$ cat config.mk
export PLATFORM = asap7
export DESIGN_NAME = sum_uart_framer_flat
export DESIGN_NICKNAME = d
export VERILOG_FILES = /design/src/rtl/sum_uart_framer_if.sv /design/src/rtl/sum_uart_framer.sv /design/src/flat_wrapper.sv
export SDC_FILE = /design/constraint.sdc
export NUM_CORES = 1
export LEC_CHECK = 0
export ABC_AREA = 1
export BUFFER_PORTS_ARGS = -buffer_cell BUFx2_ASAP7_75t_R
export CAP_MARGIN = 25
export CORE_MARGIN = 3
export CORE_UTILIZATION = 58
export CORNER = TC
export DETAILED_ROUTE_END_ITERATION = 8
export GPL_TIMING_DRIVEN = 0
export PLACE_DENSITY = 0.81
export SETUP_SLACK_MARGIN = 5.0
export SYNTH_ARGS = -nofsm -noshare
export SYNTH_HDL_FRONTEND = slang
export SYNTH_SLANG_ARGS = --single-unit
$ cat constraint.sdc
# times in ps, capacitances in fF
create_clock -name clk -period 320 [get_ports clk]
set_input_delay 16 -clock clk [delete_from_list [all_inputs] [get_ports clk]]
set_output_delay 16 -clock clk [all_outputs]
set_load 1 [all_outputs]
$ cat src/rtl/sum_uart_framer_if.sv
// Byte-wide handshake between the frame generator and uart_tx.
interface sum_uart_framer_if;
    logic       uart_tx_en;
    logic [7:0] uart_tx_data;
    logic       uart_tx_busy;

    modport master (output uart_tx_en, output uart_tx_data, input uart_tx_busy);
    modport slave  (input uart_tx_en, input uart_tx_data, output uart_tx_busy);
endinterface

$ cat src/rtl/sum_uart_framer.sv
// Latches two operands from button strobes, adds/subtracts them and sends
// a HEADER / result bytes (LSB first) / XOR checksum frame through uart_tx.
module sum_uart_framer #(
    parameter int unsigned DATA_W = 4,
    parameter logic [7:0]  HEADER = 8'hA5
) (
    input  logic                  clk,
    input  logic                  reset_n,
    input  logic                  save_a_n,
    input  logic                  save_b_n,
    input  logic                  send_n,
    input  logic                  mode,
    input  logic [DATA_W-1:0]     data_input,
    sum_uart_framer_if.master     uart,
    output logic [DATA_W-1:0]     op_a,
    output logic [DATA_W-1:0]     op_b,
    output logic [DATA_W:0]       result,
    output logic                  frame_busy,
    output logic                  overrun
);

    localparam int unsigned RES_W = DATA_W + 1;
    localparam int unsigned NB    = (RES_W + 7) / 8;
    localparam int unsigned SHW   = NB * 8;
    localparam int unsigned IDX_W = $clog2(NB + 2);
    localparam logic [IDX_W-1:0] LAST_IDX = IDX_W'(NB + 1);

    typedef enum logic [2:0] {IDLE, LOAD, ISSUE, WAIT_HI, WAIT_LO} state_t;

    state_t             state, state_d;
    logic [2:0]         a_sync, b_sync, s_sync;
    logic               save_a_ev, save_b_ev, send_ev;
    logic [IDX_W-1:0]   idx, idx_d;
    logic [SHW-1:0]     shift, shift_d;
    logic [7:0]         chk, chk_d;
    logic [7:0]         tx_data, tx_data_d;
    logic               tx_en, tx_en_d;
    logic               fbusy_d, overrun_d;
    logic [DATA_W:0]    sum_c, diff_c;

    // Two-flop synchronisers plus one delay flop for falling-edge detection
    always_ff @(posedge clk or negedge reset_n) begin
        if (!reset_n) begin
            a_sync <= 3'b111;
            b_sync <= 3'b111;
            s_sync <= 3'b111;
        end else begin
            a_sync <= {a_sync[1:0], save_a_n};
            b_sync <= {b_sync[1:0], save_b_n};
            s_sync <= {s_sync[1:0], send_n};
        end
    end

    assign save_a_ev = a_sync[2] & ~a_sync[1];
    assign save_b_ev = b_sync[2] & ~b_sync[1];
    assign send_ev   = s_sync[2] & ~s_sync[1];

    always_ff @(posedge clk or negedge reset_n) begin
        if (!reset_n) begin
            op_a <= '0;
            op_b <= '0;
        end else begin
            if (save_a_ev) op_a <= data_input;
            if (save_b_ev) op_b <= data_input;
        end
    end

    assign sum_c  = {1'b0, op_a} + {1'b0, op_b};
    assign diff_c = {1'b0, op_a} - {1'b0, op_b};
    assign result = mode ? diff_c : sum_c;

    always_ff @(posedge clk or negedge reset_n) begin
        if (!reset_n) begin
            state      <= IDLE;
            idx        <= '0;
            shift      <= '0;
            chk        <= '0;
            tx_data    <= '0;
            tx_en      <= 1'b0;
            frame_busy <= 1'b0;
            overrun    <= 1'b0;
        end else begin
            state      <= state_d;
            idx        <= idx_d;
            shift      <= shift_d;
            chk        <= chk_d;
            tx_data    <= tx_data_d;
            tx_en      <= tx_en_d;
            frame_busy <= fbusy_d;
            overrun    <= overrun_d;
        end
    end

    // Frame sequencing: one byte per LOAD/ISSUE/WAIT_HI/WAIT_LO round trip
    always_comb begin
        state_d   = state;
        idx_d     = idx;
        shift_d   = shift;
        chk_d     = chk;
        tx_data_d = tx_data;
        tx_en_d   = 1'b0;
        fbusy_d   = frame_busy;
        overrun_d = send_ev && (state != IDLE);

        case (state)
            IDLE: begin
                if (send_ev) begin
                    shift_d = SHW'(result);
                    idx_d   = '0;
                    chk_d   = '0;
                    fbusy_d = 1'b1;
                    state_d = LOAD;
                end
            end
            LOAD: begin
                if (idx == '0) begin
                    tx_data_d = HEADER;
                end else if (idx == LAST_IDX) begin
                    tx_data_d = chk;
                end else begin
                    tx_data_d = shift[7:0];
                    shift_d   = shift >> 8;
                end
                state_d = ISSUE;
            end
            ISSUE: begin
                if (!uart.uart_tx_busy) begin
                    tx_en_d = 1'b1;
                    chk_d   = chk ^ tx_data;
                    state_d = WAIT_HI;
                end
            end
            WAIT_HI: begin
                if (uart.uart_tx_busy) state_d = WAIT_LO;
            end
            WAIT_LO: begin
                if (!uart.uart_tx_busy) begin
                    if (idx == LAST_IDX) begin
                        fbusy_d = 1'b0;
                        state_d = IDLE;
                    end else begin
                        idx_d   = idx + IDX_W'(1);
                        state_d = LOAD;
                    end
                end
            end
            default: state_d = IDLE;
        endcase
    end

    assign uart.uart_tx_en   = tx_en;
    assign uart.uart_tx_data = tx_data;

endmodule

$ cat src/flat_wrapper.sv
// flat-port wrapper written by rule: the top's interface ports become plain ports
module sum_uart_framer_flat 
#(
    parameter int unsigned DATA_W = 4,
    parameter logic [7:0]  HEADER = 8'hA5
)
  (clk, reset_n, save_a_n, save_b_n, send_n, mode, data_input, op_a, op_b, result, frame_busy, overrun, uart_uart_tx_en, uart_uart_tx_data, uart_uart_tx_busy);
  sum_uart_framer_if uart_i ();
  input  logic clk;
  input  logic reset_n;
  input  logic save_a_n;
  input  logic save_b_n;
  input  logic send_n;
  input  logic mode;
  input  logic [DATA_W-1:0] data_input;
  output logic [DATA_W-1:0] op_a;
  output logic [DATA_W-1:0] op_b;
  output logic [DATA_W:0] result;
  output logic frame_busy;
  output logic overrun;
  output wire logic [$bits(uart_i.uart_tx_en)-1:0] uart_uart_tx_en;
  output wire logic [$bits(uart_i.uart_tx_data)-1:0] uart_uart_tx_data;
  input wire logic [$bits(uart_i.uart_tx_busy)-1:0] uart_uart_tx_busy;
  assign uart_uart_tx_en = uart_i.uart_tx_en;
  assign uart_uart_tx_data = uart_i.uart_tx_data;
  assign uart_i.uart_tx_busy = uart_uart_tx_busy;
  sum_uart_framer #(.DATA_W(DATA_W), .HEADER(HEADER)) u_core (.clk(clk), .reset_n(reset_n), .save_a_n(save_a_n), .save_b_n(save_b_n), .send_n(send_n), .mode(mode), .data_input(data_input), .uart(uart_i), .op_a(op_a), .op_b(op_b), .result(result), .frame_busy(frame_busy), .overrun(overrun));
endmodule
==> After elaboration in Yosys (flattened, before gate mapping) <==
Index checks and enable logic that the tools add are counted.
{ "classes": {"bitwise": 7, "mux": 26, "eq_ne": 13, "n_addsub": 3, "n_reduce_logical": 12} }
{ "ops": {"columns": ["cell", "n"], "rows": [
  ["$mux W8", 7],
  ["$pmux W8 S2", 2],
  ["$reduce_and A4 Y1", 4],
  ["$pmux W3 S5", 1],
  ["$mux W3", 4],
  ["$ne A2 B2 Y1 const B", 6],
  ["$xor A8 B8 Y8", 1],
  ["$eq A3 B2 Y1 const B", 2],
  ["$mux W1", 6],
  ["$mux W2", 3],
  ["$reduce_bool A2 Y1", 3],
  ["$add A4 B4 Y5", 1],
  ["$mux W5", 1],
  ["$sub A4 B4 Y5", 1],
  ["$ne A2 B1 Y1 const B", 2],
  ["$pmux W2 S2", 1],
  ["$and A1 B1 Y1", 3],
  ["$eq A3 B1 Y1 const B", 1],
  ["$eq A3 B3 Y1 const B", 1],
  ["$logic_not A3 Y1", 1],
  ["$not A1 Y1", 3],
  ["$reduce_and A3 Y1", 1],
  ["$reduce_bool A3 Y1", 1],
  ["$add A2 B1 Y2 const B", 1],
  ["4 further kinds", 4]
]} }
{ "totals": {"output_inout_bits": 24, "in_bits": 11, "reg_bits": 49, "elab_cells": 74} }

==> Longest topological paths before layout <==
Gate-level depths: netlist of run 1.
{ "depth": {"word_depth": 4, "ltp_mapped": 10, "ltp_nobuf": 9} }

==> Least setup slack after synthesis of run 1 <==
No wires, ideal clock.
{ "synth_timing": {"path_kind": "register to register", "startpoint": "register u_core.op_b[1]", "endpoint": "register u_core.shift[2]", "n_path_buf": 0, "setup_ps": 18.7, "required_ps": 301.3, "arrival_ps": 296.2, "path_stages_with_launch": 8, "slack_ps": 5.1, "synth_period_minus_slack_ps": 314.9, "cell_sequence": "DFFASRHQNx1 INVx1 NAND2x1 AOI22x1 FAx1 FAx1 AND3x1 AO21x2"} }
{ "synth_between": {"elab_chain_cells": 4, "elab_cells_between_ends": 5, "classes_between": "add/sub (2); mux (3)"} }
{ "synth_lines": {"columns": ["element", "line_no", "source"], "rows": [
  ["start, declared", "sum_uart_framer.sv:16", "output logic [DATA_W-1:0] op_b,"],
  ["start signal, assigned", "sum_uart_framer.sv:64", "if (save_b_ev) op_b <= data_input;"],
  ["$add A4 B4 Y5 / $sub A4 B4 Y5 (equally long branches)", "sum_uart_framer.sv:68, sum_uart_framer.sv:69", null],
  ["$mux W5 (*)", "sum_uart_framer.sv:70", "assign result = mode ? diff_c : sum_c;"],
  ["named net result[2]", "flat_wrapper.sv:18", "output logic [DATA_W:0] result;"],
  ["$mux W8 (*)", "sum_uart_framer.sv:107", "if (send_ev) begin"],
  ["$pmux W8 S2 (*)", "sum_uart_framer.sv:105", "case (state)"],
  ["end signal, assigned", "sum_uart_framer.sv:85", "shift <= shift_d;"],
  ["end, declared", "sum_uart_framer.sv:34", "logic [SHW-1:0] shift, shift_d;"]
]} }
Mark *: on every way through the listed nets, which the timed path passes. The rest lies on a longest branch. The select of a mux whose other input is x is not followed.
A chain may end at the register's enable or synchronous reset.

==> Worst setup path after layout of run 1 <==
{ "layout_timing": {"startpoint": "register u_core.op_b[0]", "endpoint": "output port result[4]"} }
{ "layout_between": {"elab_chain_cells": 2, "elab_cells_between_ends": 3, "classes_between": "add/sub (2); mux (1)"} }
{ "layout_lines": {"columns": ["element", "line_no"], "rows": [
  ["$add A4 B4 Y5 / $sub A4 B4 Y5 (equally long branches)", "sum_uart_framer.sv:68, sum_uart_framer.sv:69"],
  ["$mux W5 (*)", "sum_uart_framer.sv:70"],
  ["end, declared", "flat_wrapper.sv:18"]
]} }
Every way passes the cells marked *; elsewhere a longest branch is shown, timed or not.

==> metrics list, run 1 <==
- Most repeated cell in the gate-level netlist after synthesis: DFFASRHQNx1
* Type of the setup path with the least slack: reg -> out
- The clock passes through at most 2 buffers.
- After detailed placement, the total cell area comes to between 40 and 50 um2.
- Critical path required time: roughly 300 ps
* Post-layout utilization of the core: 0.7857
- The die is between 10 and 15 um wide.
- Fin. Hold Viols: 0
- Top cells by area, synth: DFFASRHQNx1, INVx1, AO21x1, OAI21x1, NOR2x1
- Failing checks: setup timing
- Entering global routing, the biggest net connects 47 pins.
- The first global-routing pass estimated 1034 um of wire.
* Gpl congestion: 0.5429
- Area enclosed by the die boundary: 187.3 um2
- The share of total power dissipated in the clock network is 0.143.
* Post-layout net count: 364
- Fraction of power spent switching nets: 0.4191
- Clk Tree Root Cell: BUFx2
- M3 track demand over resource: 0.08625
- DIE HEIGHT: 13.69 um
- HPWL reported at the end of detailed placement: 475.3 um
- Top cells by count, synth: DFFASRHQNx1, INVx1, AO21x1
* Path type of the worst min-delay path: in -> async
- The slowest stage of the critical path is the DFFASRHQNx1 cell.
- Mean post-synth cell area: 0.1459 um2
- Worst-skew pair later-pin latency: 56 ps
- Antenna diodes: 0
- FF+latch count, synth: 46
* Num CTS Buffers: 5
- The area growth from synthesis to layout is 27.22%.
- For this block, the via count after detailed routing is approximately 2,300.
- Min cycle time layout: 360.8 ps
- Clock-pin slew was measured on the worst setup and hold paths at 44 ps.
* Ordered list of cells on the worst path: BUFx3 > INVx3 > NAND2x2 > AOI22x1 > FAx1 > BUFx3 > NOR2x1 > OAI21x1 > OAI21x1 > XOR2x2 > INVx2 > BUFx3
- Global-route usage over all layers: 0.04107
* Worst setup slack before clock tree synthesis: -1.737 ps
- In the synthesized netlist the async set-or-reset flop fraction comes to 1.000.
* Total wire length after detailed routing: 619 um
- The setup check on the worst reg-to-reg path leaves a slack of -0.7 ps.
* Worst reg2reg path endpoint: u_core.shift[2]
- In this design, the largest share of critical-path delay is due to buffers and inverters.
* Cell row count: 27
- Input and output buffers added on the ports amount to 34.
* Clock net sink count: 46
* Filler cell count in the final layout: about 290
- In this run the worst setup path begins at u_core.op_b[0].
* Top FF cell, synth: DFFASRHQNx1
- For the worst flop-to-flop path, the logic depth is 10.
- Counting every instance in the synthesized netlist gives 235.
- Leakage power total: 0.02824 uW
- In the routed layout, each cell is associated on average with a via count of around 5.7.
- The clock tree synthesis step divided the H-tree into 2 levels.
- Global routing finished with a remaining overflow of 0.
- Relative slew margins: 0.3152
* Kind of end point of the critical path: output port
- The internal portion of the total power is 370.0 uW.
* Largest fanout of any net on the critical path: 4
- Post-route design area: 43.61 um2
* Net switching component of the power: around 270 uW
* First DRT Iteration DRCs: 95
- Setup repair after global routing could not meet its margin everywhere.
* Layout cell share with drive strength beyond 1: 0.3182
- Reg power frac: 0.379
- On the final layout, the worst hold slack is 1.576 ps.
* Endpoints failing setup: 4
- GR Layer Usage M2: 0.07402
- In the routed design, unresolved DRC markers number 0.
* Vias in the first global route: ~2,200
- Pins over their slew limit: 0
- Launch instance of the worst register-to-register path: u_core.op_b[0]
- STA classifies the critical path startpoint as a flop.
- In this run, distinct cell masters in the synthesized netlist total 32.
- Gr busiest metal: M3
- CTS tree: done
* Final total power: 637.0 uW
- Of all cell types, the one taking the most synthesized area is DFFASRHQNx1.
- The mapped netlist covers 34.28 um2.
* Crit-path max cell delay: 65 ps
* Crit path buf inv count: 5
- The detail route stage leaves a number of antenna-violating nets equal to 0.
- Between clock sinks in the finished design, the worst skew comes to 5.168 ps.
- The core region is around 56 um2.
- In this run the worst setup path terminates at result[4].
- The initial utilization of the core area, before any placement, comes to 0.6176.
* Ports placed on the boundary: 35
* Drt first pass iters: 3
* Gate power share: 0.478
- Static timing analysis puts the maximum clock frequency at between 2000 and 3000 MHz.
* Top cell by count, worst path: BUFx3
- Arrival @ worst endpoint: 345 ps
- Worst setup margin: -40.81 ps
* Max capacitance violation total: 0
- Dividing the detail-routed wire length by the instance count gives ~1.5 um.
- GRT M4 Usage: 0.03090
- The flow ran to the end, but the final reports show violations.
- Worst-case vdd ir drop: just under 4000 uV
- Period utilization: 1.128
- YS warnings: 1
- Transition time of the tightest slew-check pin: 219.1 ps
* Synth top area share: 0.5087
- For this run, the register share of the synthesized area comes to 0.5087.
- Number of cells on the critical path: 12
- Cell Pwr Density: around 15,000 nW/um2
placed cells by master (no fill, tap or decap), types with 3 or more instances in the layout:
cell type,n
OAI22x1,3
OR2x2,4
DFFASRHQNx1,46
XOR2x2,4
OAI21x1,15
AO21x1,20
NAND2x2,3
AND3x1,13
INVx2,8
BUFx2,58
BUFx3,16
INVx3,5
NAND2x1,12
INVx1,39
TIEHIx1,46
OR3x1,12
AOI21x1,3
NOR2x1,19
AND2x2,3
routing by layer:
layer  up-vias  wire, um
M3         103       317
M4          25        87
M2        1257       199
M7           -         0
M1         921         -
M5           0        14
M6           0         0
how the worst min path moves through the flow:
stage | start | end | slack (ps) | cells past startpoint
4_1_cts | uart_uart_tx_busy | u_core.state[0] | 2 | 4
3_3_place_gp | save_b_n | u_core.b_sync[0] | 22 | 1
2_1_floorplan | reset_n | u_core.a_sync[0] | -11 | 0
3_5_place_dp | save_b_n | u_core.b_sync[0] | 22 | 1
5_1_grt | uart_uart_tx_busy | u_core.state[0] | 2 | 4
6_report | reset_n | u_core.chk[5] | 2 | 2
flip-flops by register name, summed over array words and instances (netlist names):
register,count
u_core.chk,8
u_core.uart.uart_tx_data,8
u_core.shift,5
u_core.op_a,4
u_core.op_b,4
u_core.a_sync,3
u_core.b_sync,3
u_core.s_sync,3
u_core.state,3
u_core.idx,2
u_core.frame_busy,1
u_core.overrun,1
u_core.uart.uart_tx_en,1
kinds of logic after synthesis:
logic type / after synthesis / share of synthesized area
adder cells (fa/ha/maj): 2 / 0.01191
XOR/XNOR: 4 / 0.01872
other: 1 / 0.001276
AO/OA/AOI/OAI: 50 / 0.1621
AND/OR/NAND/NOR: 75 / 0.2110
buffers and inverters: 57 / 0.08635
flip-flops: 46 / 0.5087
metrics by stage:
stage,setup TNS [ps],cells
floorplan,0,280
global placement,0,368
detailed placement,-1.737,368
CTS,-86.58,405
global route,-178.1,406
finish,-104.6,406
power groups by stage:
stage	Combinational (uW)	Sequential, uW	Clock [uW]
after CTS	305	242	91.4
after global placement	280	246	0
after detailed placement	283	248	0
final	304	242	90.9
after global routing	324	245	96.7
after floorplan	227	242	0
final cells by class:
type | count | area [um2] | share of cell area
Sequential cell | 46 | 17.44 | 0.3999
Clock buffer | 6 | 0.5686 | 0.01304
Buffer | 6 | 0.5540 | 0.01270
Multi-Input combinational cell | 131 | 13.95 | 0.3200
Timing Repair Buffer | 64 | 4.855 | 0.1113
Clock inverter | 2 | 0.1895 | 0.004346
Inverter | 51 | 2.464 | 0.05650
Tie cell | 46 | 2.012 | 0.04614
Tap cell | 54 | 1.575 | 0.03611
repair_timing:
| action | 4_1_cts | 5_1_grt |
|---|---|---|
| setup buffers | 10 | 2 |
| setup endpoints to repair | 5 | 6 |
| pin swaps | 7 | 5 |
| hold endpoints to repair | 46 | 0 |
| gates resized for setup | 5 | 3 |
| hold buffers | 19 | 0 |
No activity file was read; power rests on OpenSTA's default activity.
==> inputs of run 2 (changes only) <==
Settings changed: CORE_ASPECT_RATIO set to 1.5, GPL_TIMING_DRIVEN 0 to 1.
==> run 2 against run 1 <==
Compared with the run above: the run still ends with setup timing unresolved; critical path type unchanged; sequential power about the same; via count decreased by 0.78%; combinational power decreased by 2%; count of clock-buffer cells in the layout increased by 1; clock power decreased by 2%; sequential share of layout area increased by 0.067 points; wire length increased by 1.9%; first-iteration DRC count decreased by 40%.
==> metrics list, run 2 (synthesis gave the netlist of run 1 again) <==
- The flow ran to the end, but the final reports show violations.
* Failing checks: setup timing
- Critical path launch point type: flop
* Max H-tree Level: 2 (unchanged)
- Arrival @ worst endpoint: 342 ps (-3 ps)
- The fmax came to 2794 MHz (+0.82%).
* Crit path buf inv count: 5 (unchanged)
- The endpoint identified for the worst register-to-register timing path is u_core.shift[2].
- The clock net sink count came to 46 (unchanged).
* Setup repair after global routing missed its margin: yes
* Buffers from clock root to sink, at most: 2 (unchanged)
- Broken down by cell family, the worst path's largest delay share belongs to buffers and inverters.
- The total clock buffers created by CTS was 5 (unchanged).
* Critical path required time: 304 ps (about the same)
- Clock slew at reported path FFs: 42 ps (-2 ps)
- The internal reg-to-reg setup slack is 10 ps (+10 ps).
- Min cycle time layout: 357.9 ps (-2.946 ps)
- Worst setup margin: -37.87 ps (+2.946 ps)
- Mean number of vias per cell: 5.513 (-2.9%)
- The max-slew headroom at the worst pin came to 0.6911 (+0.3760).
- The reported leakage power is 0.02754 uW (-2.5%).
* M3 wire length: 340 um (+7.3%)
- Pins over their slew limit: 0 (unchanged)
- Final total power: 631.0 uW (-0.94%)
- Area added between synthesis and finish: 27.01%
* Drt first pass iters: 4 (+1)
- DRC errors left: 0 (unchanged)
- The clock insertion delay at the later pin of the skew report is 58 ps (about the same).
- Cell row count: 33 (+22%)
- Initial Util: 0.6195 (+0.001953)
- Clk Tree Root Cell: BUFx2
- Number of vias in the routed layout: 2,288 (-0.78%)
- By instance count, the cell type seen most on the critical path is BUFx3.
- Transition time of the tightest slew-check pin: 98.83 ps (-120.3 ps)
- Kind of end point of the critical path: output port
- Period utilization: 1.118 (-0.009205)
- The clock tree skew after final layout is 7.450 ps (+2.282 ps).
* Worst Hold Endpoint: u_core.state[0]
- Sum of routed wire segments on M2: 189 um (-5.0%)
* Antenna diodes: 0 (unchanged)
- The worst setup path is of the reg -> out kind.
- First-pass GRT wire length: 1061 um (+2.6%)
- Post-layout utilization of the core: 0.7868 (+0.001167)
- The reported max-cap violation count came to 0 (unchanged).
* Global-route usage over all layers: 0.04225 (+0.001179)
* Launch instance of the worst register-to-register path: u_core.op_b[1]
- The average routed wire per standard cell was 1.520 um (-0.27%).
- The maximum fanout along the worst path is 3 (-1).
* Pin count of the biggest net entering global routing: 27 (-43%)
* WL M4: 85 um (-2.3%)
* Ports placed on the boundary: 35 (unchanged)
- In this run the most critical hold path is launched from uart_uart_tx_busy.
* HPWL reported at the end of detailed placement: 507.9 um (+6.9%)
- The setup-violating endpoint count in the final report is 3 (-1).
- Area enclosed by the die boundary: 189.2 um2 (+1.0%)
- Overflow left after global routing: 0 (unchanged)
- CTS tree: done
- Traced cell by cell, the critical path runs through BUFx3 > INVx3 > NAND2x1 > AOI22x1 > FAx1 > BUFx3 > NOR2x1 > OAI21x1 > OAI21x1 > XOR2x2 > INVx1 > BUFx3.
- The largest stage delay on the critical path came to 67 ps (+3 ps).
- Worst-path cell with the longest stage delay: DFFASRHQNx1
* Vias in the first global route: 2,253 (+0.94%)
- The floorplan die width is 12.28 um (-10%).
* Number of buffer cells added on primary ports: 34 (unchanged)
- Area of the placeable core: 55.33 um2 (-0.32%)
- Leaving out fill and tap cells, the most frequent cell in the layout is BUFx2.
* Total wire length after detailed routing: 631 um (+1.9%)
- Post-layout net count: 361 (-0.82%)
- Worst reg-to-reg path cell count: 10 (unchanged)
* Commonest cells after routing, fill and taps aside: BUFx2, DFFASRHQNx1, TIEHIx1, INVx1, AO21x1
* Gpl congestion: 0.5146 (-5.2%)
* DIE HEIGHT: 15.41 um (+13%)
- Hold-critical path depth: 4
- The fraction of final layout cells with drive strength greater than 1 was 0.3037 (-0.01446).
- The number of antenna-violating nets in the routed design is 0 (unchanged).
* Path type of the worst min-delay path: in -> reg
- Worst-case vdd ir drop: 3672 uV (-6.3%)
* First DRT Iteration DRCs: 57 (-40%)
- The number of hold-slack violations in the final timing report was 0 (unchanged).
* Cell Pwr Density: 14,490 nW/um2 (-0.77%)
run 2: final cells by class:
class                   instances  area (um2)
flip-flops and latches         46       17.44
multi-input cells             131       13.84
fillers                       280       11.80
repair buffers                 67       5.132
inverters                      51       2.449
tie cells                      46       2.012
well taps                      66       1.925
clock buffers                   7      0.6415
clock inverters                 1      0.1021
run 2: repair_timing:
| action | CTS | global route |
|---|---|---|
| setup buffers | 8 | 2 |
| gates resized for setup | 4 | 1 |
| pin swaps | 7 | 5 |
| hold buffers | 18 | 0 |
| endpoints found under the hold margin | 34 | 0 |
| cloned | 0 | 0 |
| endpoints found under the setup margin | 4 | 5 |
run 2: worst max path at each step:
stage	start	cells after the start	endpoint	slack, ps
final	u_core.op_b[1]	12	result[4]	-38
after global routing	u_core.op_b[1]	12	result[4]	-54
after CTS	u_core.op_b[0]	11	result[4]	-37
after floorplan	u_core.op_b[1]	7	u_core.shift[2]	5
after global placement	u_core.op_b[1]	10	result[4]	19
after detailed placement	u_core.op_b[1]	10	result[4]	13
run 2: tightest hold or removal path, cell delays in order:
cell and delay, ps:
BUFx2 13, BUFx2 21, OR4x1 21, NAND2x1 10
run 2: layer usage:
layer  up-vias  global-route usage  part of all wire
M1         914                   -                 -
M6           0                   0                 0
M2        1257             0.07414              0.30
M7           -                   0                 0
M4          19             0.02739              0.13
M3          98             0.09246              0.54
M5           0             0.01058             0.027
run 2: power by group:
group / internal (uW) / switching (uW)
logic: 137 / 161
clock network: 34.2 / 55.0
registers: 197 / 46.6
run 2: metrics by stage:
step	worst slack (ps)	std cells	instance area [um2]	TNS [ps]	hold slack, ps
final	-37.87	415	43.54	-101.9	3.077
after floorplan	5.061	280	36.25	0	-10.67
after CTS	-37.12	413	43.35	-72.01	2.233
after detailed placement	12.74	379	40.53	0	21.56
after global routing	-54.32	415	43.54	-150.1	1.126
after global placement	19.32	379	40.53	0	21.47
==> inputs of run 3 (changes only) <==
Clock period 320 ps to 400 ps, I/O delays scaled along.
==> run 3 against run 2 <==
Compared with the run above: the flow now finishes without violations; non-clock buffer count fell by 14; clock power is 14% lower; total power decreased by 22%; critical path type unchanged; critical endpoint unchanged; largest cell class unchanged.
==> metrics list, run 3 (synthesis gave the netlist of run 1 again) <==
- Arrival @ worst endpoint: 357 ps (+16 ps)
- Num CTS Buffers: 5 (unchanged)
* HPWL reported at the end of detailed placement: 485.8 um (-4.4%)
- Clk Tree Root Cell: BUFx2
* Hold path startpoint: uart_uart_tx_busy
* Fin. Hold Viols: 0 (unchanged)
- Pin count of the biggest net entering global routing: 47 (+74%)
- The internal reg-to-reg setup slack is 92 ps (+82 ps).
- Gpl congestion: 0.5110 (-0.70%)
* Launch point of the critical path: u_core.op_b[1]
* Setup_tns: 0 ps (+101.9 ps)
- The total routing resource utilization after global routing was 0.04121 (-0.001036).
* Commonest cells after routing, fill and taps aside: BUFx2, DFFASRHQNx1, TIEHIx1, INVx1, AO21x1
* Relative slew margins: 0.3379 (-0.3533)
* Final total power: 494.6 uW (-22%)
- The startpoint identified for the worst register-to-register timing path is u_core.op_b[1].
- The starting DRC count in detailed routing came to 62 (+8.8%).
- M3 wire length: 318 um (-6.5%)
- TritonCTS built the clock tree.
- Clock slew at reported path FFs: 42 ps (about the same)
- The placement row count came to 33 (unchanged).
- The clock net sink count was 46 (unchanged).
* Cell type group with the largest total delay on the critical path: buffers and inverters
* Overflow left after global routing: 0 (unchanged)
- The reported leakage power was 0.02608 uW (-5.3%).
- The area growth from synthesis to layout is 23.65%.
- Largest fanout of any net on the critical path: 4 (+1)
- The post-route worst hold slack came to 2.168 ps (-0.9088 ps).
- The floorplan die width is 12.28 um (unchanged).
* Kind of end point of the critical path: output port
- The sum of M4 wire segment lengths after detailed routing is 85 um (unchanged).
- Ports placed on the boundary: 35 (unchanged)
* DRC errors left: 0 (unchanged)
- The largest vdd supply drop came to 2662 uV (-28%).
- Sum of routed wire segments on M2: 193 um (+2.1%)
* Gate power share: 0.444 (-0.029)
- The number of antenna-violating nets in the routed design came to 0 (unchanged).
- The switching part of the total is 0.4168 (+0.0005878).
* Vias in the first global route: 2,138 (-5.1%)
- Internal power component: 288.5 uW (-22%)
- DIE HEIGHT: 15.41 um (unchanged)
- The first-pass iteration count of the detailed router was 2 (-2).
- In the finished design, the share of the clock period the worst path needs comes to 0.9437.
- The total number of H-tree levels was 2 (unchanged).
- Most common cell after layout, fill and taps aside: BUFx2
- The worst path buffer plus inverter count was 4 (-1).
- Net switching component of the power: 206.2 uW (-22%)
- Post-layout utilization of the core: 0.7660 (-0.02082)
- Number of buffer cells added on primary ports: 34 (unchanged)
- The diode insertion count for antenna repair is 0 (unchanged).
* Crit-path max cell delay: 82 ps (+14 ps)
- The portion of total power attributed to sequential cells is 0.400 (+0.014).
* Final clock skew: 6.337 ps (-1.113 ps)
- The average routed wire per standard cell was 1.536 um (+1.0%).
- The clock group share of total power came to 0.156 (+0.015).
- Type of the setup path with the least slack: reg -> out
* Uppermost layer routed: M5
- Worst-skew pair later-pin latency: 57 ps (about the same)
* Post-route design area: 42.38 um2 (-2.6%)
* Initial Util: 0.6195 (unchanged)
* Layout cell share with drive strength beyond 1: 0.2716 (-0.03208)
- The core area was 55.33 um2 (unchanged).
* Placement Cell Area: 40.10 um2 (-1.1%)
* Max Freq: 2649 MHz
- Area of combinational cells with multiple inputs: 13.84 um2 (unchanged)
* Critical path required time: 380 ps (+76 ps)
- Min cycle time layout: 377.5 ps
* Buffers from clock root to sink, at most: 2 (unchanged)
* Transition time of the tightest slew-check pin: 211.9 ps (+113.0 ps)
* Area enclosed by the die boundary: 189.2 um2 (unchanged)
- The post-detailed-routing wire length was 616 um (-2.4%).
* Ordered list of cells on the worst path: BUFx3 > AOI21x1 > AOI22x1 > FAx1 > BUFx3 > NOR2x1 > OAI21x1 > OAI21x1 > XOR2x2 > INVx1 > BUFx2
- Mean number of vias per cell: 5.549 (+0.64%)
- The setup-violating endpoint count in the final report is 0 (-3).
* Setup repair after global routing missed its margin: no
* Filler cell count in the final layout: 285 (+1.8%)
- The path class of the tightest hold or removal check is in -> reg.
* Sequential cell area: 17.44 um2 (unchanged)
* Run status: finished clean
- Cell Pwr Density: 11,670 nW/um2 (-19%)
- Max capacitance violation total: 0 (unchanged)
- The worst setup path is launched from a flop.
- Number of vias in the routed layout: 2,225 (-2.8%)
* First-pass GRT wire length: 1031 um (-2.8%)
- The max-slew violation count came to 0 (unchanged).
* Post-layout net count: 347 (-3.9%)
- Worst-path cell with the longest stage delay: DFFASRHQNx1
## run 3: changes by cell type in the layout (fill, tap and decap cells not counted), sizes merged
cell,change
BUF,-14
## run 3: worst paths after layout
kind / endpoint / depth (start not counted)
min: u_core.state[2] / 3
min in group asynchronous: u_core.uart.uart_tx_en / 2
min reg2reg: u_core.b_sync[1] / 1
max reg2reg: u_core.shift[2] / 8
max in group asynchronous: u_core.b_sync[0] / 2
max: result[4] / 11
## run 3: power by group through the flow
| stage | clock network, uW | registers, uW | logic, uW |
|---|---|---|---|
| 6_report | 76.9 | 198 | 220 |
| 5_1_grt | 80.8 | 201 | 234 |
| 4_1_cts | 77.2 | 198 | 220 |
| 3_5_place_dp | 0 | 203 | 216 |
| 3_3_place_gp | 0 | 202 | 214 |
| 2_1_floorplan | 0 | 194 | 181 |
## run 3: cell type report
cell class,instances,area share
sequential,46,0.4114
multi-input combinational,131,0.3265
timing repair buffer,53,0.09254
inverter,51,0.05710
tie,46,0.04747
tap,66,0.04541
clock buffer,7,0.01754
clock inverter,1,0.002064
## run 3: per-layer routing
layer,track usage,up-vias
M7,0,-
M6,0,0
M5,0.01162,0
M4,0.02781,19
M3,0.08581,103
M2,0.07547,1217
M1,-,886
## run 3: metrics by stage
step,std cells,setup slack [ps]
finish,401,22.53
global route,401,3.640
CTS,397,8.749
detailed placement,374,66.80
global placement,374,69.19
floorplan,280,85.06
## run 3: worst min-delay path, cell delays in order
cell    delay, ps
BUFx2          15
BUFx2          22
AO21x1         23
## run 3: timing repair
item	4_1_cts	5_1_grt
endpoints found under the hold margin	14	1
endpoints found under the setup margin	1	3
gates resized for setup	0	1
gates cloned	0	0
hold buffers	14	1
pin swaps	0	2
setup buffers	1	3
